<file path="config.mk">
export PLATFORM = ihp-sg13g2
export DESIGN_NAME = multichannel_differentiator_flat
export DESIGN_NICKNAME = d
export VERILOG_FILES = /design/src/rtl/multichannel_differentiator_if.sv /design/src/rtl/multichannel_differentiator.sv /design/src/flat_wrapper.sv
export SDC_FILE = /design/constraint.sdc
export NUM_CORES = 1
export LEC_CHECK = 0
export BUFFER_PORTS_ARGS = -buffer_cell sg13g2_buf_2
export CORE_UTILIZATION = 55
export DETAILED_ROUTE_END_ITERATION = 10
export GPL_ROUTABILITY_DRIVEN = 0
export PLACE_DENSITY = 0.79
export SYNTH_ARGS = -nofsm -noshare
export SYNTH_HDL_FRONTEND = slang
export SYNTH_SLANG_ARGS = --single-unit
</file>
<file path="constraint.sdc">
create_clock -name clk -period 3.28 [get_ports clk]
set_clock_uncertainty 0.1 [all_clocks]
set_input_delay 0.492 -clock clk [delete_from_list [all_inputs] [get_ports clk]]
set_output_delay 0.492 -clock clk [all_outputs]
set_load 0.02 [all_outputs]
</file>
<file path="src/rtl/multichannel_differentiator_if.sv">
// Sample stream bundle for the multichannel differentiator.
// The master side drives samples; the slave side returns differences.
interface multichannel_differentiator_if #(
  parameter int WIDTH    = 16,
  parameter int CHANNELS = 1
);
  localparam int CW = (CHANNELS > 1) ? $clog2(CHANNELS) : 1;

  logic                    in_valid;
  logic signed [WIDTH-1:0] in_data;
  logic                    out_valid;
  logic signed [WIDTH-1:0] out_data;
  logic [CW-1:0]           out_chan;
  logic                    primed;

  modport master (
    output in_valid, in_data,
    input  out_valid, out_data, out_chan, primed
  );

  modport slave (
    input  in_valid, in_data,
    output out_valid, out_data, out_chan, primed
  );
endinterface

</file>
<file path="src/rtl/multichannel_differentiator.sv">
// Per-channel y[n] = x[n] - x[n-DELAY] on an interleaved sample stream.
// Wraps by default (phase to frequency); optional clamp to signed range.
module multichannel_differentiator #(
  parameter int WIDTH    = 16,
  parameter int DELAY    = 1,
  parameter int CHANNELS = 1,
  parameter int SATURATE = 0
) (
  input  logic clk,
  input  logic reset_n,
  input  logic clear,
  multichannel_differentiator_if.slave s
);
  localparam int CW = (CHANNELS > 1) ? $clog2(CHANNELS) : 1;
  localparam int NS = 1 << CW;
  localparam int PW = $clog2(DELAY + 1);

  typedef logic signed [WIDTH-1:0] smp_t;
  typedef logic [PW-1:0] cnt_t;

  localparam cnt_t          FULL = cnt_t'(DELAY);
  localparam logic [CW-1:0] LAST = CW'(CHANNELS - 1);
  localparam smp_t SMAX = {1'b0, {(WIDTH-1){1'b1}}};
  localparam smp_t SMIN = {1'b1, {(WIDTH-1){1'b0}}};

  generate
    if (DELAY < 1 || DELAY > 16) begin : g_bad_delay
      $error("DELAY must be in 1..16");
    end
    if (CHANNELS < 1 || CHANNELS > 8) begin : g_bad_chan
      $error("CHANNELS must be in 1..8");
    end
  endgenerate

  // Arrays padded to a power of two so chan indexes them cleanly.
  smp_t          hist [NS][DELAY];
  cnt_t          cnt  [NS];
  logic [CW-1:0] chan;

  smp_t                  old;
  logic signed [WIDTH:0] d;
  smp_t                  res;
  logic                  take;
  logic                  fire;
  logic                  all_nx;

  always_comb begin
    take = s.in_valid && !clear;
    fire = take && (cnt[chan] == FULL);
    old  = hist[chan][DELAY-1];
    d    = {s.in_data[WIDTH-1], s.in_data} - {old[WIDTH-1], old};
    res  = d[WIDTH-1:0];
    // Top two bits disagree only when the true difference overflows.
    if (SATURATE != 0 && (d[WIDTH] != d[WIDTH-1])) begin
      res = d[WIDTH] ? SMIN : SMAX;
    end
    all_nx = 1'b1;
    for (int i = 0; i < CHANNELS; i++) begin
      if (!(cnt[i] == FULL ||
            (take && chan == CW'(i) &&
             cnt[i] == FULL - 1'b1))) begin
        all_nx = 1'b0;
      end
    end
  end

  always_ff @(posedge clk or negedge reset_n) begin
    if (!reset_n) begin
      chan       <= '0;
      s.out_valid <= 1'b0;
      s.out_data  <= '0;
      s.out_chan  <= '0;
      s.primed    <= 1'b0;
      for (int i = 0; i < NS; i++) begin
        cnt[i] <= '0;
        for (int j = 0; j < DELAY; j++) hist[i][j] <= '0;
      end
    end else if (clear) begin
      chan       <= '0;
      s.out_valid <= 1'b0;
      s.out_data  <= '0;
      s.out_chan  <= '0;
      s.primed    <= 1'b0;
      for (int i = 0; i < NS; i++) begin
        cnt[i] <= '0;
        for (int j = 0; j < DELAY; j++) hist[i][j] <= '0;
      end
    end else begin
      s.out_valid <= fire;
      s.primed    <= all_nx;
      if (fire) begin
        s.out_data <= res;
        s.out_chan <= chan;
      end
      if (take) begin
        hist[chan][0] <= s.in_data;
        for (int j = 1; j < DELAY; j++) begin
          hist[chan][j] <= hist[chan][j-1];
        end
        if (cnt[chan] != FULL) cnt[chan] <= cnt[chan] + 1'b1;
        chan <= (chan == LAST) ? '0 : chan + 1'b1;
      end
    end
  end
endmodule
</file>
<file path="src/flat_wrapper.sv">
// flat-port wrapper written by rule: the top's interface ports become plain ports
module multichannel_differentiator_flat 
#(
  parameter int WIDTH    = 16,
  parameter int DELAY    = 1,
  parameter int CHANNELS = 1,
  parameter int SATURATE = 0
)
  (clk, reset_n, clear, s_in_valid, s_in_data, s_out_valid, s_out_data, s_out_chan, s_primed);
  multichannel_differentiator_if #(.WIDTH(WIDTH), .CHANNELS(CHANNELS)) s_i ();
  input  logic clk;
  input  logic reset_n;
  input  logic clear;
  input wire logic [$bits(s_i.in_valid)-1:0] s_in_valid;
  input wire logic [$bits(s_i.in_data)-1:0] s_in_data;
  output wire logic [$bits(s_i.out_valid)-1:0] s_out_valid;
  output wire logic [$bits(s_i.out_data)-1:0] s_out_data;
  output wire logic [$bits(s_i.out_chan)-1:0] s_out_chan;
  output wire logic [$bits(s_i.primed)-1:0] s_primed;
  assign s_i.in_valid = s_in_valid;
  assign s_i.in_data = s_in_data;
  assign s_out_valid = s_i.out_valid;
  assign s_out_data = s_i.out_data;
  assign s_out_chan = s_i.out_chan;
  assign s_primed = s_i.primed;
  multichannel_differentiator #(.WIDTH(WIDTH), .DELAY(DELAY), .CHANNELS(CHANNELS), .SATURATE(SATURATE)) u_core (.clk(clk), .reset_n(reset_n), .clear(clear), .s(s_i));
endmodule
</file>
======== Word level (Yosys, flattened, before mapping) ========
Index checks and enable logic that the tools add are counted.
operators by class
  equal/unequal tests ..................... 1
  shift operators ......................... 0
  reduce and logical (&&, ||, !) cells .... 10
  muxes and demuxes ....................... 27
  bitwise gates (word level) .............. 3
  $lt $le $gt $ge ......................... 2
  div/mod/pow operators ................... 0
  multipliers ............................. 0
  $add $sub $neg .......................... 3
operators by type and width
  cell                                                                   number
  16-bit 2-to-1 mux                                                      6
  32-bit 2-to-1 mux                                                      2
  32-bit bitwise mux                                                     1
  16-bit demux with 1-bit select                                         1
  16-bit subtractor                                                      1
  1-bit 2-to-1 mux                                                       12
  2-bit 2-to-1 mux                                                       3
  1-bit logical AND                                                      5
  2-bit nonzero test                                                     2
  1-bit adder (second input constant)                                    2
  2-bit bitwise mux                                                      1
  2-bit greater-or-equal comparator (second input constant)              1
  2-bit by 1-bit < comparator with 1-bit output (second input constant)  1
  2-bit inequality test (second input constant)                          1
  1-bit inverter                                                         2
  1-bit inverter with 2-bit output                                       1
  2-bit AND reduction                                                    1
  1-bit demux with 1-bit select                                          1
  1-bit zero test                                                        1
  1-bit logical OR                                                       1
word-level totals
  register bits ........................... 54
  bits in read-only memories .............. 0
  output and inout port bits .............. 19
  memories ................................ 0
  word-level logic and storage cells ...... 55
  RAM bits ................................ 0
  latch bits .............................. 0

======== Depth between registers and ports, before layout ========
Gate-level depths: netlist of run 1.
  depth after elaboration ................. 9
  gate-level depth with buffers ........... 9
  gate-level depth less buffers ........... 9

======== Least setup slack after synthesis of run 1 ========
No wires, ideal clock.
  kind .................................... input-to-reg
  start ................................... in s_in_data[0]
  end ..................................... reg u_core.s.out_data[14] (netlist name)
  setup slack ............................. 1434 ps
  arrival time ............................ 1618 ps
  data required time ...................... 3052 ps
  stages .................................. 9
  cells stage by stage .................... nand2b_2 a221oi_1 a22oi_1 nor3_2 o21ai_1 a221oi_1 nor4_1 xnor2_1 o21ai_1
on the way
  word-level cells in the longest chain between the ends .. 3
ends and longest elaborated chain
  item                RTL line                           text
  start: declaration  flat_wrapper.sv:15                 input wire logic [$bits(s_i.in_data)-1:0] s_in_data;
  16-bit subtractor   multichannel_differentiator.sv:51  d = {s.in_data[WIDTH-1], s.in_data} - {old[WIDTH-1], old};
  16-bit 2-to-1 mux   multichannel_differentiator.sv:91  if (fire) begin
  16-bit 2-to-1 mux   multichannel_differentiator.sv:78  end else if (clear) begin
Every way passes these cells. The select of a mux whose other input is x is not followed.
A chain may end at the register's enable or synchronous reset.

======== Worst setup path after layout of run 1 ========
  start ................................... in s_in_data[0]
  end ..................................... reg u_core.s.out_data[14] (netlist name)
on the way
  word-level cells in the longest chain between the ends .. 3
ends and longest elaborated chain
  item               RTL line
  16-bit subtractor  multichannel_differentiator.sv:51
  16-bit 2-to-1 mux  multichannel_differentiator.sv:91
  16-bit 2-to-1 mux  multichannel_differentiator.sv:78
Every way passes these cells. The select of a mux whose other input is x is not followed.

==> flow_summary.yaml, run 1 <==
clock_tree:
  clk_path_buf_depth: 2
  clk_pin_slew_ps: 40
  clock-sinks: 35
  cts_tree: "built"
  clockRootBuffer: "buf_4"
  clk_latency_ps: 230
  cts_made_buffers: 9
  cts_resized: 0
  hold_buffers: 0
  cts_setup_buffers: 0
  cts_max_level: 3
setup_path:
  rrSetupSlack_ps: 1570
  cp_max_fo: 6
  arrival_ps: 1870
  crit_path_end_kind: "flop"
  path_buf_inv: 1
  worstPathCellList: "buf_2, nand2b_2, a221oi_1, a22oi_1, nor3_2, o21ai_1, a221oi_1, nor4_1, xnor2_1, o21ai_1"
  crit_required_ps: 3280
  cp_slowest_cell: "a22oi_1"
  worstSetupPathType: "input pin to flop"
  critical_path.top_delay_family: "compound AO/OA/AOI/OAI gates"
  worstSetupStartpointType: "input pin"
  max_stage_delay_ps: 210
logic_synthesis:
  ys_seq_area_frac: 0.435
  ys_ff_latch: 35
  syn-num-nets: 288
  yosysTopAreaCell: "dfrbpq_1"
  synth_top_area_share: 0.435
  synthCells: 268
  synth_area_leaders: "dfrbpq_1 43%, o21ai_1 6.9%, nand2_1 6.4%"
  avgSynthCellArea_sq_um: 14.7
  synth_area_sq_um: 3940
  synth_warnings: 1
  ys_types: 26
timing:
  max_freq_mhz: 534
  tightestPinTransition_ps: 290
  final.setup.tns_ps: 0
  fin_crit_ps: 1870
  finalHoldViolations: 0
  max_slew_margin: 0.884
  rsz0062_at_grt: "false"
  slew_viol_final: 0
  setup_violations: 0
  drv_fanout: 0
  timing.final.crit_share: 0.571
final_layout:
  fill_cells: 381
  layout_common_cells: "37 x buf_2, 35 x nand2_1, 35 x dfrbpq_1"
  nNetsFinal: 342
  seqCellArea_sq_um: 1710
  fin_area_sq_um: 4480
  post_route_cells_drive_above_1_share: 0.148
  final_common_cell: "buf_2"
  antenna_cells: 0
  multi_input_area_sq_um: 2060
  area_growth_pct: 13.6
place:
  io_buffers: 37
  dp_hpwl_mm: 5.49
  placed_area_sq_um: 4320
floorplan:
  tapCellCount: 0
  io_pins: 39
  fp.coreArea_sq_um: 6990
  initial_utilization: 0.565
  dieArea_sq_um: 14300
  die_h_um: 120
  std_cell_rows: 22
  die_x_um: 120
pwr:
  p_int_uw: 766
  combPwrFrac: 0.134
  ir_drop_mv: 1.85
  cellPowerDensity_nw_per_um2: 213
  p_seq_frac: 0.646
  switching_power_uw: 189
  switching_share: 0.198
  p_clk_frac: 0.221
  power.leakage_uw: 0.176
drt:
  metal3WireLength_mm: 2.99
  wl_per_cell_um: 21.2
  drc: 0
  wl_metal4_um: 81
  vias_per_cell: 5.99
  wl_metal2_mm: 3.83
  wl_mm: 6.90
  drtPass1Iterations: 4
  routed-via-count: 1948
  first_iter_violations: 99
  postRouteAntennaNets: 0
status:
  outcome: "complete, no violations"
global_routing:
  grt_usage: 0.0716
  antenna_found_initial: 0
  overflow: 0
  grt_max_degree: 9
  grt_pass1_wl_mm: 11.6
  grt_pass1_vias: 2056
run:
  drv_cap: 0
min_path:
  hp-class: "flop to flop"
[area by class of cell]
class | instances | share of cell area
Clock inverter | 5 | 0.00607
Timing Repair Buffer | 56 | 0.106
Tie cell | 1 | 0.00162
Clock buffer | 9 | 0.0291
Inverter | 12 | 0.0146
Multi-Input combinational cell | 207 | 0.460
Sequential cell | 35 | 0.383
[through the flow]
| stage | utilization | instances | setup slack (ps) | total power, uW | hold WS (ps) |
|---|---|---|---|---|---|
| 6_report | 0.642 | 325 | 1410 | 955 | 200 |
| 5_1_grt | 0.642 | 325 | 1290 | 993 | 220 |
| 4_1_cts | 0.642 | 325 | 1420 | 959 | 203 |
| 3_5_place_dp | 0.619 | 311 | 1180 | 751 | 191 |
| 3_3_place_gp | 0.619 | 311 | 1250 | 748 | 180 |
| 2_1_floorplan | - | 268 | 1430 | 704 | 191 |
[Yosys cell counts, drive strengths merged]
cell type / n
dfrbpq: 35
nand2: 35
o21ai: 30
nand2b: 27
a21oi: 24
nand3b: 19
xnor2: 15
nor2: 14
buf: 13
inv: 12
xor2: 10
nand3: 6
a221oi: 5
nor3: 5
a21o: 4
nor2b: 3
or2: 3
nand4: 2
a22oi: 1
and2: 1
and3: 1
nor4: 1
or3: 1
tielo: 1
[state kept, by name, summed over array words and instances (netlist names)]
signal and count:
u_core.s.out_data 16, u_core.s.primed 1, u_core.hist 16, u_core.s.out_valid 1, u_core.cnt 1
[power by group through the flow]
stage	combinational, uW	clock [uW]	sequential [uW]
3_3_place_gp	126	0	622
6_report	128	211	616
2_1_floorplan	76.3	0	628
4_1_cts	128	214	616
3_5_place_dp	128	0	623
5_1_grt	142	233	618
[worst register-to-register path, stage delays in order, from the launching register on]
cell and delay (ps):
dfrbpq_1 220, nand2b_1 120, o21ai_1 120, a22oi_1 210, nor3_2 210, o21ai_1 150
a221oi_1 180, nor4_1 90, xnor2_1 100, o21ai_1 90
[path summary, 6_finish.rpt]
| check | end | startpoint | cells after the start |
|---|---|---|---|
| worst max-delay path | u_core.s.out_data[14] | s_in_data[0] | 10 |
| worst min-delay path | u_core.s.out_data[12] | u_core.s.out_data[12] | 2 |
| worst max register to register | u_core.s.out_data[14] | u_core.hist[18] | 9 |
| worst min register to register | u_core.s.out_data[12] | u_core.s.out_data[12] | 2 |
| max in group asynchronous | u_core.s.out_data[1] | reset_n | 4 |
| min in group asynchronous | u_core.hist[29] | reset_n | 1 |
[metal layers]
metal,vias up,global-route usage,part of all wire
Metal3,16,0.111,0.43
Metal1,1047,-,-
Metal4,0,0,0.012
Metal2,885,0.184,0.56
Metal5,-,0,0
[kinds of logic (layout without fill, tap and decap cells)]
| family | after synthesis | count (layout) | share of synthesized area |
|---|---|---|---|
| DFF | 35 | 35 | 0.435 |
| xor gates and xnor gates | 25 | 25 | 0.0920 |
| AOI/OAI and AO/OA | 64 | 64 | 0.158 |
| and+or+nand+nor | 118 | 118 | 0.273 |
| other | 1 | 1 | 0.00184 |
| buffers and inverters | 25 | 82 | 0.0405 |
No activity file was read; power rests on OpenSTA's default activity.
==> run 2: changes to the inputs <==
Settings changed: CORE_ASPECT_RATIO set to 0.5, CORE_UTILIZATION 55 to 51, PLACE_DENSITY 0.79 to 0.77.
Clock period 3.28 ns to 1.5 ns, I/O delays scaled along.
==> flow_summary.yaml, run 2 (synthesis gave the netlist of run 1 again) <==
final_layout:
  fin_area_sq_um: 5060
  largest_registers: "u_core.hist: 16 flops, u_core.s.out_data: 16 flops"
  area_growth_pct: 28.3
  layout_common_cells: "83 x buf_1, 44 x buf_2, 35 x nand2_1"
  fill_cells: 395
  fin_cells: 397
  antenna_cells: 0
  final_common_cell: "buf_1"
  post_route_cells_drive_above_1_share: 0.166
  fin_util: 0.676
  nNetsFinal: 414
floorplan:
  io_pins: 39
  fp.coreArea_sq_um: 7490
  die_x_um: 159
  tapCellCount: 0
  die_h_um: 97.2
  initial_utilization: 0.527
  dieArea_sq_um: 15500
  std_cell_rows: 16
drt:
  drtPass1Iterations: 4
  first_iter_violations: 206
  wl_mm: 8.53
  postRouteAntennaNets: 0
  routed-via-count: 2247
  wl_per_cell_um: 21.5
  vias_per_cell: 5.66
  drc: 0
status:
  outcome: "complete, but fails checks"
  violations: "setup timing"
clock_tree:
  clock-sinks: 35
  clk_pin_slew_ps: 40
  clk_path_buf_depth: 2
  hold_buffers: 0
  cts_max_level: 3
  clockRootBuffer: "buf_4"
  cts_made_buffers: 9
  clk_latency_ps: 230
  cts_tree: "built"
setup_path:
  rrSetupSlack_ps: -120
  worstSetupStartpointType: "flop"
  cp_slowest_cell: "dfrbpq_2"
  worstPathCellList: "nand2b_2, a221oi_1, a22oi_1, buf_1, nand3b_1, nand4_1, buf_2, a221oi_1, nor2_2, xor2_1, o21ai_1"
  crit_required_ps: 1500
  critical_path.top_delay_family: "compound AO/OA/AOI/OAI gates"
  rr_worst_depth: 11
  cp_max_fo: 4
  path_buf_inv: 2
  r2r-end: "u_core.s.out_data[8]"
  r2r-start: "u_core.hist[16]"
  crit_path_frequent_cell: "a221oi_1"
  arrival_ps: 1620
  crit_path_end_kind: "flop"
  worstSetupPathType: "flop to flop"
  max_stage_delay_ps: 190
timing:
  hold_ws_ps: 87.0
  slew_viol_final: 0
  tightestPinTransition_ps: 243
  max_freq_mhz: 616
  rsz0062_at_grt: "true"
  drv_fanout: 0
  fin_crit_ps: 1620
  finalHoldViolations: 0
  max_slew_margin: 0.903
  timing.final.crit_share: 1.08
  setup_violations: 9
  setup_ws_ps: -123
place:
  dp_slack_ps: -235
  place_inst: 355
  dp_hpwl_mm: 6.38
  placed_area_sq_um: 4660
  io_buffers: 37
min_path:
  hp-class: "input pin to flop"
  min_path_cells: 3
  min_to: "u_core.hist[31]"
  min_from: "s_in_data[15]"
pwr:
  power.leakage_uw: 0.176
  ir_drop_mv: 7.62
  cellPowerDensity_nw_per_um2: 425
global_routing:
  grt_pass1_wl_mm: 13.8
  grt_usage: 0.0770
  grt_pass1_vias: 2195
  antenna_found_initial: 0
  grt_max_degree: 9
  overflow: 0
run:
  drv_cap: 0
-- run 2: cell types whose count changed in the layout (fill, tap and decap cells not counted), moves of 3 or more --
cell / delta
a21oi_1: -3
a21oi_2: +3
buf_1: +64
buf_2: +7
dfrbpq_1: -3
dfrbpq_2: +3
-- run 2: worst register-to-register path: cells and delay by family (launching register included) --
family / cells / stage delay, ps
AO/OA/AOI/OAI: 4 / 550
XOR/XNOR: 1 / 120
buffers and inverters: 2 / 240
flip-flops: 1 / 190
AND/OR/NAND/NOR: 4 / 290
-- run 2: final cells by class --
type / instances / area (sq um) / share of cell area
Multi-Input combinational cell: 207 / 2090 / 0.413
Sequential cell: 35 / 1720 / 0.340
Timing Repair Buffer: 128 / 1020 / 0.201
Clock buffer: 9 / 131 / 0.0258
Inverter: 12 / 67.1 / 0.0133
Clock inverter: 5 / 27.2 / 0.00538
Tie cell: 1 / 7.26 / 0.00143
-- run 2: power breakdown --
group          internal [uW]  total [uW]  switching (uW)
clock                    230         457             227
sequential              1320        1350            22.9
combinational            159         346             188
total                   1710        2150             437
-- run 2: how the worst max path moves through the flow --
stage | start | to | slack (ps) | cells after the start
global placement | s_in_data[0] | u_core.s.out_data[8] | -170 | 11
global route | u_core.hist[16] | u_core.s.out_data[8] | -300 | 11
CTS | u_core.hist[16] | u_core.s.out_data[8] | -80 | 10
finish | u_core.hist[16] | u_core.s.out_data[8] | -120 | 11
detailed placement | s_in_data[0] | u_core.s.out_data[14] | -240 | 10
floorplan | s_in_data[0] | u_core.s.out_data[14] | -70 | 9
-- run 2: per-layer routing --
layer	up-vias	share of wire	global-route usage	routed length, um
Metal5	-	0.0042	0	36
Metal4	4	0.033	0.00398	280
Metal3	65	0.37	0.0981	3190
Metal2	991	0.59	0.226	5030
Metal1	1187	-	-	-
-- run 2: per-stage QoR --
stage / setup TNS [ps] / total power [uW]
floorplan: -134 / 1540
global placement: -1060 / 1660
detailed placement: -1670 / 1680
CTS: -325 / 2150
global route: -2290 / 2240
finish: -660 / 2150
-- run 2: what timing repair did --
action	in CTS	in global routing
gates resized for setup	5	9
setup endpoints to repair	8	10
pin swaps	15	17
setup buffers	25	7
